==> config.mk <==
export PLATFORM = asap7
export DESIGN_NAME = recirc_router_param_flat
export DESIGN_NICKNAME = d
export VERILOG_FILES = /design/src/rtl/recirc_pkg.sv /design/src/rtl/recirc_router_param_if.sv /design/src/rtl/recirc_lane.sv /design/src/rtl/recirc_router_param.sv /design/src/flat_wrapper.sv
export SDC_FILE = /design/constraint.sdc
export NUM_CORES = 1
export LEC_CHECK = 0
export BUFFER_PORTS_ARGS = -buffer_cell BUFx2_ASAP7_75t_R
export CORE_ASPECT_RATIO = 0.8
export CORE_MARGIN = 1
export CORE_UTILIZATION = 43
export CORNER = WC
export CTS_BUF_LIST = BUFx4_ASAP7_75t_R
export DETAILED_ROUTE_END_ITERATION = 6
export PLACE_DENSITY = 0.8
export SLEW_MARGIN = 20
export SYNTH_ARGS = -nofsm -noshare
export SYNTH_HDL_FRONTEND = slang
export SYNTH_HIERARCHICAL = 1
export SYNTH_MINIMUM_KEEP_SIZE = 0
export SYNTH_SLANG_ARGS = --single-unit
export TNS_END_PERCENT = 30
==> constraint.sdc <==
# times in ps, capacitances in fF
create_clock -name clk_f -period 420 [get_ports clk_f]
set_clock_uncertainty 5 [all_clocks]
set_input_delay 84 -clock clk_f [delete_from_list [all_inputs] [get_ports clk_f]]
set_output_delay 84 -clock clk_f [all_outputs]
set_load 5 [all_outputs]
==> src/rtl/recirc_pkg.sv <==
// Shared state type, statistics width and sizing helper for the recirculation router.
package recirc_pkg;

    typedef enum logic {
        RECIRC  = 1'b0,
        FORWARD = 1'b1
    } state_t;

    localparam int STAT_W = 16;

    // Bits needed to hold values 0..value-1, never less than one bit.
    function automatic int clog2(input int value);
        int result;
        int rem;
        result = 0;
        rem    = value - 1;
        while (rem > 0) begin
            result = result + 1;
            rem    = rem >> 1;
        end
        return (result < 1) ? 1 : result;
    endfunction

endpackage

==> src/rtl/recirc_router_param_if.sv <==
// Lane bus between the lane source, the recirculation router and the demux stage.
interface recirc_router_param_if #(
    parameter int CH = 4,
    parameter int W  = 8
);
    logic [CH*W-1:0]                  data_in;
    logic [CH-1:0]                    valid_in;
    logic                             idle_in;
    logic [CH*W-1:0]                  data_rc;
    logic [CH-1:0]                    valid_rc;
    logic [CH*W-1:0]                  data_out;
    logic [CH-1:0]                    valid_out;
    logic                             fwd_mode;
    logic                             timeout_err;
    logic [CH*recirc_pkg::STAT_W-1:0] stat_cnt;

    modport master (
        output data_in, valid_in, idle_in,
        input  data_rc, valid_rc, data_out, valid_out, fwd_mode, timeout_err, stat_cnt
    );

    modport slave (
        input  data_in, valid_in, idle_in,
        output data_rc, valid_rc, data_out, valid_out, fwd_mode, timeout_err, stat_cnt
    );
endinterface

==> src/rtl/recirc_lane.sv <==
// One lane: registers the incoming word together with its route, then steers it to
// either the recirculation or the forward output; invalid words read as zero.
module recirc_lane #(
    parameter int W = 8
) (
    input  logic         clk_f,
    input  logic         reset,
    input  logic [W-1:0] word,
    input  logic         valid,
    input  logic         route_fwd,
    output logic [W-1:0] data_rc,
    output logic         valid_rc,
    output logic [W-1:0] data_out,
    output logic         valid_out
);
    logic [W-1:0] word_q;
    logic         valid_q;
    logic         fwd_q;

    always_ff @(posedge clk_f or negedge reset) begin
        if (!reset) begin
            word_q  <= '0;
            valid_q <= 1'b0;
            fwd_q   <= 1'b0;
        end else begin
            word_q  <= valid ? word : '0;
            valid_q <= valid;
            fwd_q   <= route_fwd;
        end
    end

    assign data_rc   = fwd_q ? '0 : word_q;
    assign valid_rc  = valid_q & ~fwd_q;
    assign data_out  = fwd_q ? word_q : '0;
    assign valid_out = valid_q & fwd_q;

endmodule

==> src/rtl/recirc_router_param.sv <==
// Recirculation front end: lane words loop back until downstream idle is debounced, then
// go forward. Optional per-lane forwarded-word counters are built when RECIRC_STATS_EN is defined.
module recirc_router_param
    import recirc_pkg::*;
#(
    parameter int CH        = 4,
    parameter int W         = 8,
    parameter int IDLE_SYNC = 2,
    parameter int TIMEOUT   = 255
) (
    input logic                  clk_f,
    input logic                  reset,
    recirc_router_param_if.slave bus
);
    localparam int                CNT_W     = clog2(TIMEOUT + 1);
    localparam int                IDLE_W    = clog2(IDLE_SYNC);
    localparam logic [CNT_W-1:0]  RC_MAX    = CNT_W'(TIMEOUT);
    localparam logic [CNT_W-1:0]  RC_PRE    = CNT_W'(TIMEOUT - 1);
    localparam logic [IDLE_W-1:0] IDLE_LAST = IDLE_W'(IDLE_SYNC - 1);

    state_t               state;
    state_t               next_state;
    logic [IDLE_W-1:0]    idle_cnt;
    logic [CNT_W-1:0]     rc_cnt;
    logic                 timeout_q;
    logic                 route_fwd;
    logic [CH*W-1:0]      rc_data;
    logic [CH*W-1:0]      fwd_data;
    logic [CH-1:0]        rc_valid;
    logic [CH-1:0]        fwd_valid;
    logic [CH*STAT_W-1:0] stat_data;

    always_ff @(posedge clk_f or negedge reset) begin
        if (!reset) begin
            state <= RECIRC;
        end else begin
            state <= next_state;
        end
    end

    always_comb begin
        next_state = state;
        case (state)
            RECIRC:  if (bus.idle_in && idle_cnt == IDLE_LAST) next_state = FORWARD;
            FORWARD: if (!bus.idle_in) next_state = RECIRC;
            default: next_state = RECIRC;
        endcase
    end

    // Routing follows the state being entered, so the word on a transition edge already takes the new path.
    always_comb begin
        route_fwd       = (next_state == FORWARD);
        bus.fwd_mode    = (state == FORWARD);
        bus.timeout_err = timeout_q;
    end

    always_ff @(posedge clk_f or negedge reset) begin
        if (!reset) begin
            idle_cnt <= '0;
        end else if (!bus.idle_in) begin
            idle_cnt <= '0;
        end else if (idle_cnt != IDLE_LAST) begin
            idle_cnt <= idle_cnt + 1'b1;
        end
    end

    // Leaving RECIRC clears the count, but a count that already saturated still raises the flag.
    always_ff @(posedge clk_f or negedge reset) begin
        if (!reset) begin
            rc_cnt    <= '0;
            timeout_q <= 1'b0;
        end else begin
            if (next_state == FORWARD) begin
                rc_cnt <= '0;
            end else if (state == RECIRC && rc_cnt != RC_MAX) begin
                rc_cnt <= rc_cnt + 1'b1;
            end
            if (rc_cnt == RC_MAX ||
                (state == RECIRC && next_state == RECIRC && rc_cnt == RC_PRE)) begin
                timeout_q <= 1'b1;
            end
        end
    end

    for (genvar i = 0; i < CH; i++) begin : g_lane
        recirc_lane #(.W(W)) u_lane (
            .clk_f     (clk_f),
            .reset     (reset),
            .word      (bus.data_in[i*W +: W]),
            .valid     (bus.valid_in[i]),
            .route_fwd (route_fwd),
            .data_rc   (rc_data[i*W +: W]),
            .valid_rc  (rc_valid[i]),
            .data_out  (fwd_data[i*W +: W]),
            .valid_out (fwd_valid[i])
        );
    end

`ifdef RECIRC_STATS_EN
    for (genvar i = 0; i < CH; i++) begin : g_stat
        logic [STAT_W-1:0] stat_q;

        always_ff @(posedge clk_f or negedge reset) begin
            if (!reset) begin
                stat_q <= '0;
            end else if (route_fwd && bus.valid_in[i]) begin
                stat_q <= stat_q + 1'b1;
            end
        end

        assign stat_data[i*STAT_W +: STAT_W] = stat_q;
    end
`else
    assign stat_data = '0;
`endif

    assign bus.data_rc   = rc_data;
    assign bus.valid_rc  = rc_valid;
    assign bus.data_out  = fwd_data;
    assign bus.valid_out = fwd_valid;
    assign bus.stat_cnt  = stat_data;

endmodule

==> src/flat_wrapper.sv <==
// flat-port wrapper written by rule: the top's interface ports become plain ports
module recirc_router_param_flat import recirc_pkg::*;
#(
    parameter int CH        = 4,
    parameter int W         = 8,
    parameter int IDLE_SYNC = 2,
    parameter int TIMEOUT   = 255
)
  (clk_f, reset, bus_data_in, bus_valid_in, bus_idle_in, bus_data_rc, bus_valid_rc, bus_data_out, bus_valid_out, bus_fwd_mode, bus_timeout_err, bus_stat_cnt);
  recirc_router_param_if #(.CH(CH), .W(W)) bus_i ();
  input logic clk_f;
  input logic reset;
  input wire logic [$bits(bus_i.data_in)-1:0] bus_data_in;
  input wire logic [$bits(bus_i.valid_in)-1:0] bus_valid_in;
  input wire logic [$bits(bus_i.idle_in)-1:0] bus_idle_in;
  output wire logic [$bits(bus_i.data_rc)-1:0] bus_data_rc;
  output wire logic [$bits(bus_i.valid_rc)-1:0] bus_valid_rc;
  output wire logic [$bits(bus_i.data_out)-1:0] bus_data_out;
  output wire logic [$bits(bus_i.valid_out)-1:0] bus_valid_out;
  output wire logic [$bits(bus_i.fwd_mode)-1:0] bus_fwd_mode;
  output wire logic [$bits(bus_i.timeout_err)-1:0] bus_timeout_err;
  output wire logic [$bits(bus_i.stat_cnt)-1:0] bus_stat_cnt;
  assign bus_i.data_in = bus_data_in;
  assign bus_i.valid_in = bus_valid_in;
  assign bus_i.idle_in = bus_idle_in;
  assign bus_data_rc = bus_i.data_rc;
  assign bus_valid_rc = bus_i.valid_rc;
  assign bus_data_out = bus_i.data_out;
  assign bus_valid_out = bus_i.valid_out;
  assign bus_fwd_mode = bus_i.fwd_mode;
  assign bus_timeout_err = bus_i.timeout_err;
  assign bus_stat_cnt = bus_i.stat_cnt;
  recirc_router_param #(.CH(CH), .W(W), .IDLE_SYNC(IDLE_SYNC), .TIMEOUT(TIMEOUT)) u_core (.clk_f(clk_f), .reset(reset), .bus(bus_i));
endmodule
==> asap7_excerpts/config.mk <==
# From asap7/config.mk (excerpt)
# A value set with ?= is a default, which the design's own settings replace.
export DONT_USE_CELLS          = *x1p*_ASAP7* *xp*_ASAP7*
export DONT_USE_CELLS          += SDF* ICG*
export IO_PLACER_H             ?= M4
export IO_PLACER_V             ?= M5
export PLACE_DENSITY ?= 0.60
export MIN_ROUTING_LAYER       ?= M2
export MIN_CLK_ROUTING_LAYER   ?= M4
export MAX_ROUTING_LAYER       ?= M7
==> asap7_excerpts/tech.lef <==
# From asap7/lef/asap7_tech_1x_201209.lef (excerpt)
LAYER M2
  TYPE ROUTING ;
  DIRECTION HORIZONTAL ;
  WIDTH 0.018 ;
  PITCH 0.045 0.036 ;
END M2
LAYER M3
  TYPE ROUTING ;
  DIRECTION VERTICAL ;
  PITCH 0.036 ;
  WIDTH 0.018 ;
END M3
LAYER M4
  TYPE ROUTING ;
  DIRECTION HORIZONTAL ;
  PITCH 0.048 ;
  WIDTH 0.024 ;
END M4
LAYER M5
  TYPE ROUTING ;
  DIRECTION VERTICAL ;
  PITCH 0.048 ;
  WIDTH 0.024 ;
END M5
LAYER M6
  TYPE ROUTING ;
  DIRECTION HORIZONTAL ;
  PITCH 0.064 ;
  WIDTH 0.032 ;
END M6
LAYER M7
  TYPE ROUTING ;
  DIRECTION VERTICAL ;
  PITCH 0.064 ;
  WIDTH 0.032 ;
  TYPE ROUTING ;
  DIRECTION VERTICAL ;
END M7
# From asap7/lef/asap7sc7p5t_28_R_1x_220121a.lef (excerpt)
SITE asap7sc7p5t
  CLASS CORE ;
  SIZE 0.054 BY 0.270 ;
END asap7sc7p5t
==> asap7_excerpts/setRC.tcl <==
# From asap7/setRC.tcl (excerpt)
# Resistance in kohm and capacitance in fF, per um of wire. Final timing uses extracted values instead.
set_layer_rc -layer M2 -resistance 4.62311E-02 -capacitance 1.84542E-01
set_layer_rc -layer M3 -resistance 3.63251E-02 -capacitance 1.53955E-01
set_layer_rc -layer M4 -resistance 2.03083E-02 -capacitance 1.89434E-01
set_layer_rc -layer M5 -resistance 1.93005E-02 -capacitance 1.71593E-01
set_layer_rc -layer M6 -resistance 1.18619E-02 -capacitance 1.76146E-01
set_layer_rc -layer M7 -resistance 1.25311E-02 -capacitance 1.47030E-01
set_wire_rc -signal -resistance 3.23151E-02 -capacitance 1.73323E-01
set_wire_rc -clock -resistance 5.13971E-02 -capacitance 1.44549E-01
==> asap7_excerpts/cells.lib <==
/* An excerpt, not the whole library; the values are those that the flow read. Cells: for some kinds
   of gate, the type with the most total area after synthesis of run 1. Some cells of the worst
   setup path after synthesis of run 1 are included. Delay tables are given for some arcs of that
   path. Further tables are examples, with their first few index points only. All files have the
   units and conditions of the first. Everything else is left out. */
/* asap7/lib/NLDM/asap7sc7p5t_INVBUF_RVT_SS_nldm_220122.lib.gz */
library (asap7sc7p5t_INVBUF_RVT_SS_nldm_211120) {
  delay_model : table_lookup;
  capacitive_load_unit (1,ff);
  leakage_power_unit : "1pW";
  time_unit : "1ps";
  voltage_unit : "1V";
  input_threshold_pct_fall : 50;
  input_threshold_pct_rise : 50;
  nom_temperature : 100;
  nom_voltage : 0.63;
  output_threshold_pct_fall : 50;
  output_threshold_pct_rise : 50;
  slew_lower_threshold_pct_fall : 10;
  slew_lower_threshold_pct_rise : 10;
  slew_upper_threshold_pct_fall : 90;
  slew_upper_threshold_pct_rise : 90;
  operating_conditions (PVT_0P63V_100C) {
    process : 1;
    temperature : 100;
    voltage : 0.63;
  }
  lu_table_template (delay_template_7x7_x1) {
    variable_1 : input_net_transition;
    variable_2 : total_output_net_capacitance;
  }
  cell (BUFx2_ASAP7_75t_R) {
    area : 0.0729;
    leakage_power () {
      value : 1885.9;
    }
    pin (Y) {
      direction : output;
      function : "A";
      max_capacitance : 92.16;
    }
    pin (A) {
      direction : input;
      capacitance : 0.5065;
      rise_capacitance : 0.5065;
      fall_capacitance : 0.506375;
    }
  }
  cell (BUFx3_ASAP7_75t_R) {
    area : 0.08748;
    pin (Y) {
      direction : output;
      function : "A";
      max_capacitance : 92.16;
      timing () {
        related_pin : "A";
        timing_sense : positive_unate;
        timing_type : combinational;
        cell_rise (delay_template_7x7_x1) {
          index_1 ("5, 10, 20, 40, 80, 160, 320");
          index_2 ("1.44, 2.88, 5.76, 11.52, 23.04, 46.08, 92.16");
          values ( \
            "21.6123, 25.3873, 32.0785, 44.7256, 69.5331, 118.873, 217.384", \
            "23.3848, 27.1437, 33.8478, 46.5008, 71.3093, 120.657, 219.173", \
            "27.1431, 30.8771, 37.5719, 50.2205, 75.0318, 124.384, 222.905", \
            "33.8486, 37.6256, 44.2903, 56.9299, 81.7746, 131.14, 229.669", \
            "43.5504, 47.4832, 54.324, 67.0602, 91.8163, 141.166, 239.709", \
            "57.0291, 61.3566, 68.4197, 81.1013, 105.991, 155.123, 253.688", \
            "75.1665, 80.082, 87.7301, 100.672, 125.284, 174.562, 273.628" \
          );
        }
      }
    }
    pin (A) {
      direction : input;
      capacitance : 0.587707;
      rise_capacitance : 0.587656;
      fall_capacitance : 0.587707;
    }
  }
  cell (INVx1_ASAP7_75t_R) {
    area : 0.04374;
    leakage_power () {
      value : 707.158;
    }
    pin (Y) {
      direction : output;
      function : "!A";
      max_capacitance : 46.08;
    }
    pin (A) {
      direction : input;
      capacitance : 0.578766;
      rise_capacitance : 0.578766;
      fall_capacitance : 0.578112;
    }
  }
}
/* asap7/lib/NLDM/asap7sc7p5t_SEQ_RVT_SS_nldm_220123.lib */
library (asap7sc7p5t_SEQ_RVT_SS_nldm_220123) {
  lu_table_template (delay_template_7x7) {
    variable_1 : input_net_transition;
    variable_2 : total_output_net_capacitance;
  }
  power_lut_template (passive_power_template_7x1) {
    variable_1 : input_transition_time;
  }
  cell (DFFASRHQNx1_ASAP7_75t_R) {
    area : 0.37908;
    leakage_power () {
      value : 4004.39;
    }
    pin (QN) {
      direction : output;
      function : "IQN";
      max_capacitance : 46.08;
      timing () {
        related_pin : "CLK";
        timing_sense : non_unate;
        timing_type : rising_edge;
        cell_fall (delay_template_7x7) {
          index_1 ("5, 10, 20, 40, 80, 160, 320");
          index_2 ("0.72, 1.44, 2.88, 5.76, 11.52, 23.04, 46.08");
          values ( \
            "80.3453, 89.6984, 103.894, 124.444, 157.11, 215.258, 327.35", \
            "82.1774, 91.5516, 105.75, 126.286, 158.988, 217.08, 329.112", \
            "85.879, 95.2297, 109.433, 129.978, 162.66, 220.817, 332.963", \
            "92.7843, 102.134, 116.347, 136.878, 169.595, 227.733, 339.94", \
            "103.8, 113.186, 127.4, 147.952, 180.674, 238.76, 350.848", \
            "119.48, 128.851, 143.06, 163.615, 196.357, 254.443, 366.515", \
            "141.763, 151.05, 165.217, 185.76, 218.484, 276.574, 388.898" \
          );
        }
      }
    }
    pin (CLK) {
      direction : input;
      capacitance : 0.433982;
      rise_capacitance : 0.433982;
      fall_capacitance : 0.433396;
      internal_power () {
        when : "(!D * !RESETN * !SETN * !QN)";
        rise_power (passive_power_template_7x1) {
          index_1 ("5, 10, 20");
          values ( \
            "0.212268, 0.210696, 0.208206" \
          );
        }
      }
    }
    pin (D) {
      direction : input;
      capacitance : 0.527811;
      rise_capacitance : 0.527811;
      fall_capacitance : 0.521693;
    }
    pin (RESETN) {
      direction : input;
      capacitance : 0.704025;
      rise_capacitance : 0.704025;
      fall_capacitance : 0.701066;
    }
    pin (SETN) {
      direction : input;
      capacitance : 1.02641;
      rise_capacitance : 1.02641;
      fall_capacitance : 1.0259;
    }
    ff (IQN,IQNN) {
      clear : "!SETN";
      clocked_on : "CLK";
      next_state : "!D";
      preset : "!RESETN";
    }
  }
}
/* asap7/lib/NLDM/asap7sc7p5t_SIMPLE_RVT_SS_nldm_211120.lib.gz */
library (asap7sc7p5t_SIMPLE_RVT_SS_nldm_211120) {
  power_lut_template (power_template_7x7_x1) {
    variable_1 : input_transition_time;
    variable_2 : total_output_net_capacitance;
  }
  cell (AND2x2_ASAP7_75t_R) {
    area : 0.08748;
    leakage_power () {
      value : 2258.46;
    }
    pin (Y) {
      direction : output;
      function : "(A * B)";
      max_capacitance : 92.16;
      internal_power () {
        related_pin : "B";
        rise_power (power_template_7x7_x1) {
          index_1 ("5, 10, 20");
          index_2 ("1.44, 2.88");
          values ( \
            "0.138848, 0.144898", \
            "0.13715, 0.142799", \
            "0.133599, 0.138831" \
          );
        }
      }
    }
    pin (A) {
      direction : input;
      capacitance : 0.447496;
      rise_capacitance : 0.447496;
      fall_capacitance : 0.437154;
    }
    pin (B) {
      direction : input;
      capacitance : 0.490388;
      rise_capacitance : 0.489888;
      fall_capacitance : 0.490388;
    }
  }
  cell (NOR2x1_ASAP7_75t_R) {
    area : 0.08748;
    leakage_power () {
      value : 1352.53;
    }
    pin (Y) {
      direction : output;
      function : "(!A * !B)";
      max_capacitance : 46.08;
    }
    pin (A) {
      direction : input;
      capacitance : 0.940205;
      rise_capacitance : 0.913092;
      fall_capacitance : 0.940205;
    }
    pin (B) {
      direction : input;
      capacitance : 0.955654;
      rise_capacitance : 0.955654;
      fall_capacitance : 0.953931;
    }
  }
}
Use of the excerpt's cells after synthesis of run 1
{ "synth_cells_by_type": {"columns": ["cell", "count", "area_um2"], "rows": [
  ["DFFASRHQNx1", 51, 19.333],
  ["AND2x2", 68, 5.949],
  ["BUFx2", 64, 4.666],
  ["NOR2x1", 40, 3.499],
  ["INVx1", 46, 2.012],
  ["BUFx3", 2, 0.175],
  ["other types (19)", 46, 5.570],
  ["all cells", 317, 41.203]
]} }

Slew, load and delay along the worst setup path after synthesis of run 1
OpenSTA, ideal clock, no wires.
{ "synth_launch": {"kind": "register to register", "launch_clk_at_ps": 0.0} }
{ "synth_arcs": {"columns": ["cell", "pins", "edges", "in_slew_ps", "fanout", "load_cap_fF", "cell_delay_ps"], "rows": [
  ["DFFASRHQNx1", "CLK to QN", "rise to fall", 0.0, 7, 4.05, 110.4],
  ["OR2x4", "A to Y", "fall to fall", 71.1, 2, 1.40, 63.3],
  ["OR5x1", "E to Y", "fall to fall", 21.5, 4, 2.37, 88.3],
  ["AOI21x1", "A2 to Y", "fall to rise", 44.0, 7, 3.08, 39.9],
  ["AO32x1", "B1 to Y", "rise to rise", 62.4, 1, 0.59, 48.8],
  ["BUFx3", "A to Y", "rise to rise", 21.3, 1, 0.53, 25.2]
]} }
{ "synth_path_end": {"arrival_ps": 375.8, "required_ps": 382.0, "path_slack_ps": 6.2} }

==> results of run 1 <==
-- sequential cells by signal (all words and copies together) (netlist names) --
signal and count:
u_core/g_lane.u_lane/word_q 32, u_core/rc_cnt 8, u_core/g_lane.u_lane/fwd_q 4, u_core/g_lane.u_lane/valid_q 4, u_core/bus.fwd_mode 1, u_core/bus.timeout_err 1, u_core/idle_cnt 1
-- cells in the mapped netlist --
library cell,instances
BUFx6f,4
TIELOx1,1
OR4x2,2
NAND2x1,2
AND4x2,1
NOR2x1,40
AO221x2,3
DFFASRHQNx1,51
AOI21x1,3
INVx1,46
TIEHIx1,5
AO32x1,2
OR5x1,1
OR3x1,2
AND2x2,68
BUFx3,2
AO21x1,3
BUFx12f,4
AND3x1,2
BUFx2,64
OA21x2,2
OR2x4,1
OAI21x1,3
OR4x1,1
AND2x4,4
-- layer usage --
layer	track usage	wire length, um
M7	0	0
M6	0	0
M4	0.0333	96
M2	0.108	205
M3	0.120	324
M5	0.0397	88
-- worst register-to-register path, stage delays in order, from the launching register on --
cell and delay [ps]:
DFFASRHQNx1 113, OR3x1 56, OR5x1 92, AOI21x1 48
AO221x2 61
-- how the worst max path moves through the flow --
stage                             to                          start  slack [ps]  cells past startpoint
global route         bus_data_rc[15]  u_core/g_lane[1].u_lane/fwd_q        0.04                      3
global placement    u_core/rc_cnt[1]               u_core/rc_cnt[4]          33                      4
detailed placement  u_core/rc_cnt[1]               u_core/rc_cnt[4]          27                      4
CTS                  bus_data_rc[18]  u_core/g_lane[2].u_lane/fwd_q           3                      3
finish                bus_data_rc[5]  u_core/g_lane[0].u_lane/fwd_q          10                      3
floorplan           u_core/rc_cnt[2]               u_core/rc_cnt[0]           6                      5
-- layout make-up --
type | instances | area share
Clock inverter | 3 | 0.00482
Tap cell | 64 | 0.0363
Tie cell | 115 | 0.0979
Inverter | 46 | 0.0392
Sequential cell | 51 | 0.376
Multi-Input combinational cell | 140 | 0.255
Timing Repair Buffer | 124 | 0.180
Clock buffer | 5 | 0.00993
-- power groups by stage --
| stage | logic, uW | registers [uW] | clock network, uW |
|---|---|---|---|
| final | 75.9 | 90.8 | 55.6 |
| after detailed placement | 75.0 | 93.1 | 0 |
| after global placement | 74.4 | 93.0 | 0 |
| after floorplan | 67.6 | 93.7 | 0 |
| after CTS | 75.4 | 90.8 | 56.5 |
| after global routing | 79.5 | 91.3 | 59.8 |
-- metrics by stage --
stage / area (um2) / worst slack [ps]
floorplan: 46.0 / 6.16
global placement: 50.3 / 33.2
detailed placement: 50.3 / 26.5
CTS: 51.2 / 2.98
global route: 51.4 / 0.0359
finish: 51.4 / 10.2
-- cells by family after synthesis --
family / after synthesis / share of synthesized area
AOI/OAI and AO/OA: 16 / 0.0456
other: 6 / 0.00637
and+or+nand+nor: 124 / 0.273
buffers and inverters: 120 / 0.206
DFF: 51 / 0.469
-- timing repair --
action / 4_1_cts / 5_1_grt
hold buffers: 1 / 1
setup endpoints to repair: 46 / 17
hold endpoints to repair: 1 / 1
gates resized for setup: 4 / 4
==> results.py, run 1 <==
metrics = {
    "run_status": {
        "run_status": "finished, final reports clean",
    },
    "logic_synthesis": {
        "synth-seq-area-share": 0.469,
        "synth_top_area_share": 0.469,
        "synth_area_um2": 41.2,
        "synth.avg_cell_area_um2": 0.130,
        "yosysUniqueCellTypes": 25,
        "yosys.area.top_type": "DFFASRHQNx1",
        "synth_area_leaders": "DFFASRHQNx1 47%, AND2x2 14%, BUFx2 11%, NOR2x1 8.5%, INVx1 4.9%",
        "synthCells": 317,
        "synth_seq_cells": 51,
        "warning_count_from_the_yosys_run": 37,
    },
    "layout": {
        "fill_count": 511,
        "seq_area_um2": 19.3,
        "finish.cell_count_without_fillers": 548,
        "final_util": 0.545,
        "final_layout_size_suffix_gt1_frac": 0.440,
        "multiInputGateArea_um2": 13.1,
        "final_common_cell": "BUFx2",
        "most-common-layout-cells": "119 x BUFx2, 68 x AND2x2, 64 x TIELOx1",
        "antenna_cells_inserted": 0,
        "number_of_nets_at_the_end_of_the_flow": 522,
        "layout-area-overhead-vs-synth_pct": 24.7,
    },
    "detailed_routing": {
        "wl_cell_um": 1.30,
        "route.antenna.remaining_nets": 0,
        "post-route-drc-count": 0,
        "drt_first_pass_iters": 2,
        "first_drt_iteration_drcs": 64,
        "dr_total_vias": 2719,
        "detail_route.wirelength_um": 715,
        "routed_via_density": 4.96,
    },
    "timing": {
        "unrepaired_setup_endpoints_after_global_routing": "false",
        "final-hold-violation-count": 0,
        "report.final.slew_viol_count": 0,
        "setup_viol": 0,
        "worstMarginPinSlew_ps": 180,
        "fin_setup_tns_ps": 0,
        "final_period_minus_worst_setup_slack_ps": 410,
        "timing.max_slew.rel_slack": 0.437,
        "fin_worst_hold_slack_ps": 2.50,
        "f_max_ghz": 2.44,
        "final.period_utilization": 0.976,
    },
    "die": {
        "start_util": 0.437,
        "die_w_um": 12.9,
        "ioPinCount": 177,
        "die-height_um": 10.8,
        "placement_rows": 32,
        "die_footprint_um2": 139,
        "core_area_um2": 94.2,
    },
    "pwr": {
        "power.internal_uw": 130,
        "irDropWorstVdd_mv": 1.73,
        "comb_power_share": 0.341,
        "power_frac_seq": 0.409,
        "switching_pwr_uw": 91.5,
        "power.switching_fraction": 0.412,
        "power.share.clock": 0.250,
        "p_leak_uw": 0.530,
        "cellPowerDensity_nw_per_um2": 4320,
        "power.total_uw": 222,
    },
    "worst_hold_path": {
        "hold_end": "u_core/g_lane[0].u_lane/valid_q",
        "worstHoldStart": "bus_valid_in[0]",
        "worstHoldPathCells": 1,
        "timing.hold.worst.class": "in2reg",
    },
    "critical_path": {
        "crit_required_ps": 331,
        "worstReg2RegStart": "u_core/rc_cnt[4]",
        "crit_path_cell_trace": "BUFx3 > AND2x2 > BUFx2",
        "worstPathArrival_ps": 321,
        "cp_top_family": "buffers and inverters",
        "critPathLaunchType": "flip-flop",
        "worst_reg2reg_path_length_in_cells": 4,
        "critical-path-max-stage-delay_ps": 92,
        "rrSetupSlack_ps": 18,
        "cp_endpoint_kind": "output port",
        "worst-path-buf-inv": 2,
        "rr_endpoint": "u_core/rc_cnt[1]",
        "master_of_the_slowest_instance_on_the_critical_path": "DFFASRHQNx1",
        "setup.worst_path.class": "reg2out",
        "critPathMaxFanout": 18,
    },
    "cts": {
        "cts_made_buffers": 5,
        "path_clk_slew_ps": 43,
        "postCtsSetupRepairBufs": 0,
        "maximum_buffer_depth_of_the_clock_tree": 2,
        "ctsRootBufferMaster": "BUFx4",
        "cts_num_sinks": 51,
        "htree_levels": 2,
        "latest_clock_arrival_within_the_worst_skew_pair_ps": 83,
        "cts_tree": "built",
    },
    "grt": {
        "grt_remaining_overflow": 0,
        "grt_max_degree": 27,
        "vias_in_the_first_global_route": 2814,
        "wire_length_of_the_first_global_routing_pass_mm": 1.13,
        "grt_use_total": 0.0606,
    },
    "place": {
        "detailed_place_hpwl_um": 624,
        "globalplace.congestion": 0.529,
        "placed_cells": 538,
        "quantity_of_i_o_buffers_inserted_on_ports": 112,
    },
    "job": {
        "cap_violations": 0,
    },
}
Note: power is estimated with default switching activity, not from simulation.
==> run 2, diff against run 1 <==
Settings changed: CORE_UTILIZATION 43 to 42, SYNTH_HIERARCHICAL 1 to unset, SYNTH_MINIMUM_KEEP_SIZE 0 to unset.
==> results.py, run 2 <==
metrics = {
    "grt": {
        "wire_length_of_the_first_global_routing_pass_mm": 1.22,
        "grt_remaining_overflow": 0,
        "vias_in_the_first_global_route": 2624,
        "grt_use_total": 0.0714,
        "grt_max_degree": 25,
    },
    "timing": {
        "setup_viol": 72,
        "timing.max_slew.rel_slack": 0.492,
        "timing.final.ws_setup_ps": -19.0,
        "unrepaired_setup_endpoints_after_global_routing": "true",
        "final_period_minus_worst_setup_slack_ps": 439,
        "fin_worst_hold_slack_ps": 6.85,
        "final.period_utilization": 1.05,
        "f_max_ghz": 2.28,
        "report.final.slew_viol_count": 0,
        "final-hold-violation-count": 0,
        "worstMarginPinSlew_ps": 163,
    },
    "critical_path": {
        "crit_required_ps": 331,
        "setup.worst_path.class": "reg2out",
        "rr_endpoint": "u_core.rc_cnt[6]",
        "master_of_the_slowest_instance_on_the_critical_path": "DFFASRHQNx1",
        "critical-path-max-stage-delay_ps": 116,
        "worstReg2RegStart": "u_core.rc_cnt[3]",
        "worst_reg2reg_path_length_in_cells": 3,
        "cp_endpoint_kind": "output port",
        "rrSetupSlack_ps": 37,
        "worstPathArrival_ps": 350,
        "critPathMaxFanout": 13,
        "critPathLaunchType": "flip-flop",
        "crit_path_cell_trace": "INVx3 > BUFx12f > NOR2x1 > BUFx3",
    },
    "run_status": {
        "run_status": "finished, violations left",
        "failed_checks": "negative setup slack",
    },
    "place": {
        "placed_cells": 484,
        "quantity_of_i_o_buffers_inserted_on_ports": 112,
        "detailed_place_hpwl_um": 629,
        "globalplace.congestion": 0.552,
        "post-place-ws_ps": 44.3,
        "placed_cell_area_um2": 46.5,
    },
    "layout": {
        "largest_register_ff_count": 32,
        "finish.cell_count_without_fillers": 499,
        "final_common_cell": "TIELOx1",
        "antenna_cells_inserted": 0,
        "number_of_nets_at_the_end_of_the_flow": 475,
        "final_layout_size_suffix_gt1_frac": 0.442,
        "final_util": 0.592,
        "most-common-layout-cells": "64 x TIELOx1, 59 x NOR2x1, 56 x BUFx3",
        "fill_count": 462,
        "reg_top3": "u_core.g_lane.u_lane.word_q: 32 flops, u_core.rc_cnt: 8 flops, u_core.g_lane.u_lane.valid_q: 4 flops",
        "stdcell_area_um2": 52.2,
        "max_flop_register": "u_core.g_lane.u_lane.word_q",
        "layout-area-overhead-vs-synth_pct": 38.7,
    },
    "detailed_routing": {
        "route.antenna.remaining_nets": 0,
        "routed_via_density": 5.42,
        "post-route-drc-count": 0,
        "wl_cell_um": 1.69,
        "first_drt_iteration_drcs": 38,
        "detail_route.wirelength_um": 841,
        "drt_first_pass_iters": 3,
        "dr_total_vias": 2703,
    },
    "logic_synthesis": {
        "synthCells": 281,
        "synth_area_leaders": "DFFASRHQNx1 47%, NOR2x1 18%, BUFx2 16%, AND2x2 7.4%, OA211x2 1.6%",
        "yosys.area.top_type": "DFFASRHQNx1",
        "warning_count_from_the_yosys_run": 1,
        "synth.avg_cell_area_um2": 0.134,
        "synth-seq-area-share": 0.474,
        "synth_seq_cells": 47,
        "synth_flop_cell": "DFFASRHQNx1",
        "postSynth.asyncResetShare": 1.00,
        "synth.most_common_cell": "BUFx2",
        "yosysUniqueCellTypes": 24,
        "synth_area_um2": 37.6,
        "synth.top_cells.by_count": "83 x BUFx2, 76 x NOR2x1, 47 x DFFASRHQNx1, 32 x AND2x2, 9 x INVx1",
        "synth_top_area_share": 0.474,
    },
    "pwr": {
        "switching_pwr_uw": 88.5,
        "cellPowerDensity_nw_per_um2": 4220,
        "irDropWorstVdd_mv": 2.03,
        "p_leak_uw": 0.629,
        "comb_power_share": 0.373,
        "power.switching_fraction": 0.402,
        "power.share.clock": 0.247,
        "power.internal_uw": 131,
        "power_frac_seq": 0.380,
    },
    "cts": {
        "cts_num_sinks": 47,
        "htree_levels": 2,
        "path_clk_slew_ps": 38,
        "maximum_buffer_depth_of_the_clock_tree": 2,
        "ctsRootBufferMaster": "BUFx4",
        "cts_tree": "built",
        "cts_made_buffers": 5,
        "latest_clock_arrival_within_the_worst_skew_pair_ps": 81,
    },
    "die": {
        "ioPinCount": 177,
        "die_footprint_um2": 132,
        "die-height_um": 10.5,
        "die_w_um": 12.6,
        "core_area_um2": 88.1,
        "start_util": 0.427,
        "placement_rows": 31,
    },
    "worst_hold_path": {
        "worstHoldPathCells": 1,
        "timing.hold.worst.class": "in2reg",
        "worstHoldStart": "bus_valid_in[3]",
        "hold_end": "u_core.g_lane[3].u_lane.valid_q",
    },
    "job": {
        "cap_violations": 0,
    },
}
[run 2: worst max-delay path by stage]
stage                   startpoint                to  slack (ps)  cells past startpoint
2_1_floorplan  u_core.bus.fwd_mode   bus_valid_rc[3]         -12                      6
3_3_place_gp   u_core.bus.fwd_mode  bus_data_out[23]          47                      3
3_5_place_dp   u_core.bus.fwd_mode  u_core.rc_cnt[5]          44                      4
4_1_cts        u_core.bus.fwd_mode  bus_data_out[20]         -16                      4
5_1_grt        u_core.bus.fwd_mode   bus_data_rc[14]         -29                      4
6_report       u_core.bus.fwd_mode    bus_data_rc[9]         -19                      4
[run 2: area by class of cell]
class                      count  area [um2]  share of cell area
clock buffer                   7       0.714              0.0137
timing repair buffer         125        12.7               0.243
inverter                      10       0.467             0.00895
tap                           62        1.81              0.0347
sequential                    47        17.8               0.342
clock inverter                 1      0.0583             0.00112
tie                          111        4.86              0.0931
multi-input combinational    136        13.7               0.264
[run 2: stage by stage]
step                      total power (uW)  setup TNS (ps)
after floorplan                        146           -12.1
after global placement                 154               0
after detailed placement               154               0
after CTS                              213            -562
after global routing                   227           -1552
final                                  220            -771
[run 2: per-layer routing]
layer / routed length [um] / global-route usage / up-vias
M7: 0 / 0 / -
M6: 0 / 0 / 0
M5: 70 / 0.0362 / 0
M4: 125 / 0.0456 / 98
M3: 390 / 0.138 / 257
M2: 255 / 0.133 / 1361
M1: - / - / 987
[run 2: logic make-up after synthesis]
| group | Yosys count | synth area share |
|---|---|---|
| other cells | 2 | 0.00233 |
| flops | 47 | 0.474 |
| simple gates | 119 | 0.283 |
| compound gates | 17 | 0.0566 |
| buf+inv | 96 | 0.185 |
[run 2: critical path: cells and delay by family, from the launching register on]
kind                   cells  cell delay (ps)
buffers and inverters      3              123
and+or+nand+nor            1               23
DFF                        1              116
[run 2: what timing repair did]
action / CTS / global route
setup buffers: 2 / 0
hold endpoints to repair: 1 / 0
setup endpoints to repair: 68 / 72
hold buffers: 1 / 0
gates resized for setup: 76 / 71
pin swaps: 0 / 1
cloned: 2 / 2
[run 2: power groups by stage]
stage / Combinational [uW] / Sequential (uW) / Clock [uW]
after floorplan: 61.7 / 84.7 / 0
after global placement: 69.1 / 84.8 / 0
after detailed placement: 69.6 / 84.8 / 0
after CTS: 75.1 / 82.8 / 55.5
after global routing: 85.2 / 84.0 / 57.8
final: 82.0 / 83.7 / 54.2
==> run 3, diff against run 2 <==
--- a/config.mk
+++ b/config.mk
@@ -7,4 +7,5 @@
 export LEC_CHECK = 0
 export BUFFER_PORTS_ARGS = -buffer_cell BUFx2_ASAP7_75t_R
+export CAP_MARGIN = 10
 export CORE_ASPECT_RATIO = 0.8
 export CORE_MARGIN = 1
--- a/constraint.sdc
+++ b/constraint.sdc
@@ -4,3 +4,3 @@
 set_input_delay 84 -clock clk_f [delete_from_list [all_inputs] [get_ports clk_f]]
 set_output_delay 84 -clock clk_f [all_outputs]
-set_load 5 [all_outputs]
+set_load 1 [all_outputs]
==> results.py, run 3 (synthesized netlist as in run 2, its figures left out) <==
metrics = {
    "layout": {
        "final_util": 0.562,
        "final_layout_size_suffix_gt1_frac": 0.405,
        "final_common_cell": "BUFx2",
        "largest_register_ff_count": 32,
        "layout-area-overhead-vs-synth_pct": 31.8,
        "number_of_nets_at_the_end_of_the_flow": 477,
        "reg_top3": "u_core.g_lane.u_lane.word_q: 32 flops, u_core.rc_cnt: 8 flops, u_core.g_lane.u_lane.valid_q: 4 flops",
        "max_flop_register": "u_core.g_lane.u_lane.word_q",
        "antenna_cells_inserted": 0,
        "most-common-layout-cells": "79 x BUFx2, 76 x NOR2x1, 64 x TIELOx1",
        "fill_count": 459,
    },
    "die": {
        "start_util": 0.427,
        "placement_rows": 31,
        "die_footprint_um2": 132,
        "ioPinCount": 177,
        "core_area_um2": 88.1,
        "die-height_um": 10.5,
        "die_w_um": 12.6,
    },
    "detailed_routing": {
        "drt_first_pass_iters": 2,
        "route.antenna.remaining_nets": 0,
        "dr_total_vias": 2669,
        "post-route-drc-count": 0,
        "routed_via_density": 5.33,
        "detail_route.wirelength_um": 793,
        "wl_cell_um": 1.58,
        "first_drt_iteration_drcs": 44,
    },
    "grt": {
        "wire_length_of_the_first_global_routing_pass_mm": 1.21,
        "grt_max_degree": 30,
        "vias_in_the_first_global_route": 2603,
        "grt_remaining_overflow": 0,
        "grt_use_total": 0.0696,
    },
    "pwr": {
        "p_leak_uw": 0.534,
        "comb_power_share": 0.274,
        "power.switching_fraction": 0.339,
        "switching_pwr_uw": 64.1,
        "irDropWorstVdd_mv": 1.33,
        "power_frac_seq": 0.438,
        "power.share.clock": 0.288,
        "cellPowerDensity_nw_per_um2": 3810,
        "power.internal_uw": 124,
    },
    "critical_path": {
        "crit_path_cell_trace": "INVx3 > BUFx12f > NOR2x1 > BUFx2",
        "cp_top_family": "flip-flops",
        "setup.worst_path.class": "reg2out",
        "cp_endpoint_kind": "output port",
        "critPathLaunchType": "flip-flop",
        "crit_required_ps": 331,
        "worst-path-buf-inv": 3,
        "worstPathArrival_ps": 333,
        "master_of_the_slowest_instance_on_the_critical_path": "DFFASRHQNx1",
        "critPathMaxFanout": 17,
        "critical-path-max-stage-delay_ps": 116,
    },
    "place": {
        "detailed_place_hpwl_um": 644,
        "globalplace.congestion": 0.528,
        "quantity_of_i_o_buffers_inserted_on_ports": 112,
    },
    "run_status": {
        "run_status": "finished, violations left",
        "failed_checks": "negative setup slack",
    },
    "job": {
        "cap_violations": 0,
    },
    "cts": {
        "cts_made_buffers": 5,
        "ctsRootBufferMaster": "BUFx4",
        "path_clk_slew_ps": 40,
        "cts_tree": "built",
        "htree_levels": 2,
        "cts_num_sinks": 47,
        "latest_clock_arrival_within_the_worst_skew_pair_ps": 83,
        "maximum_buffer_depth_of_the_clock_tree": 2,
    },
    "timing": {
        "report.final.slew_viol_count": 0,
        "worstMarginPinSlew_ps": 127,
        "unrepaired_setup_endpoints_after_global_routing": "true",
        "timing.final.ws_setup_ps": -2.03,
        "f_max_ghz": 2.37,
        "fin_worst_hold_slack_ps": 2.71,
        "fin_setup_tns_ps": -22.0,
        "setup_viol": 19,
        "final_period_minus_worst_setup_slack_ps": 422,
        "timing.max_slew.rel_slack": 0.602,
        "final-hold-violation-count": 0,
        "final.period_utilization": 1.00,
    },
    "worst_hold_path": {
        "timing.hold.worst.class": "in2async",
    },
}
[run 3: cell count changes in the layout (fill, tap and decap cells not counted)]
cell,change
NOR2x1,+17
BUFx10,-1
BUFx3,-16
INVx3,+2
BUFx4,-1
BUFx16f,-1
INVx2,-1
BUFx12f,+1
BUFx6f,-18
NOR2x2,-17
BUFx2,+37
[run 3: what timing repair did]
item                       CTS  global route
hold endpoints to repair     1             0
setup buffers                1             3
gates resized for setup     18            44
cloned                       1             0
setup endpoints to repair   73            66
hold buffers                 1             0
[run 3: worst paths after layout]
check	from	to	slack, ps	depth (start not counted)
worst max-delay path	u_core.bus.fwd_mode	bus_data_rc[8]	-2	4
worst min-delay path	reset	u_core.g_lane[1].u_lane.valid_q	3	1
worst max register to register	u_core.rc_cnt[2]	u_core.rc_cnt[6]	51	3
worst min register to register	u_core.rc_cnt[7]	u_core.rc_cnt[7]	88	1
max in group asynchronous	reset	u_core.g_lane[2].u_lane.word_q[3]	273	2
min in group clk_f	bus_valid_in[1]	u_core.g_lane[1].u_lane.valid_q	6	1
[run 3: worst register-to-register path, delay by kind of cell, from the launching register on]
| kind | cells | stage delay, ps |
|---|---|---|
| AND/OR/NAND/NOR | 2 | 190 |
| flip-flops | 1 | 113 |
| AO/OA/AOI/OAI | 1 | 55 |
[run 3: layer usage]
layer | vias to the layer above | track usage | wire [um]
M7 | - | 0 | 0
M6 | 0 | 0 | 0
M5 | 0 | 0.0406 | 80
M4 | 101 | 0.0445 | 110
M3 | 243 | 0.128 | 353
M2 | 1334 | 0.132 | 250
M1 | 991 | - | -
[run 3: layout make-up]
class                      instances  area (um2)  share of cell area
inverter                          10       0.467             0.00941
multi-input combinational        136        12.8               0.257
timing repair buffer             127        11.1               0.224
tie                              111        4.86              0.0980
tap                               62        1.81              0.0365
clock inverter                     2       0.146             0.00294
clock buffer                       6       0.612              0.0124
sequential                        47        17.8               0.360
[run 3: power groups by stage]
stage	logic (uW)	clock network, uW	registers (uW)
after global routing	55.0	58.0	83.0
after detailed placement	45.2	0	84.8
after global placement	44.8	0	84.7
after CTS	48.5	55.3	82.7
final	51.8	54.4	82.7
after floorplan	36.9	0	84.7
[run 3: through the flow]
step,power (uW),area (um2),instances,setup WS [ps]
floorplan,122,42.4,390,3.31
global placement,129,46.6,487,59.0
detailed placement,130,46.6,487,49.5
CTS,186,48.3,498,-5.03
global route,196,49.6,501,-12.2
finish,189,49.6,501,-2.03
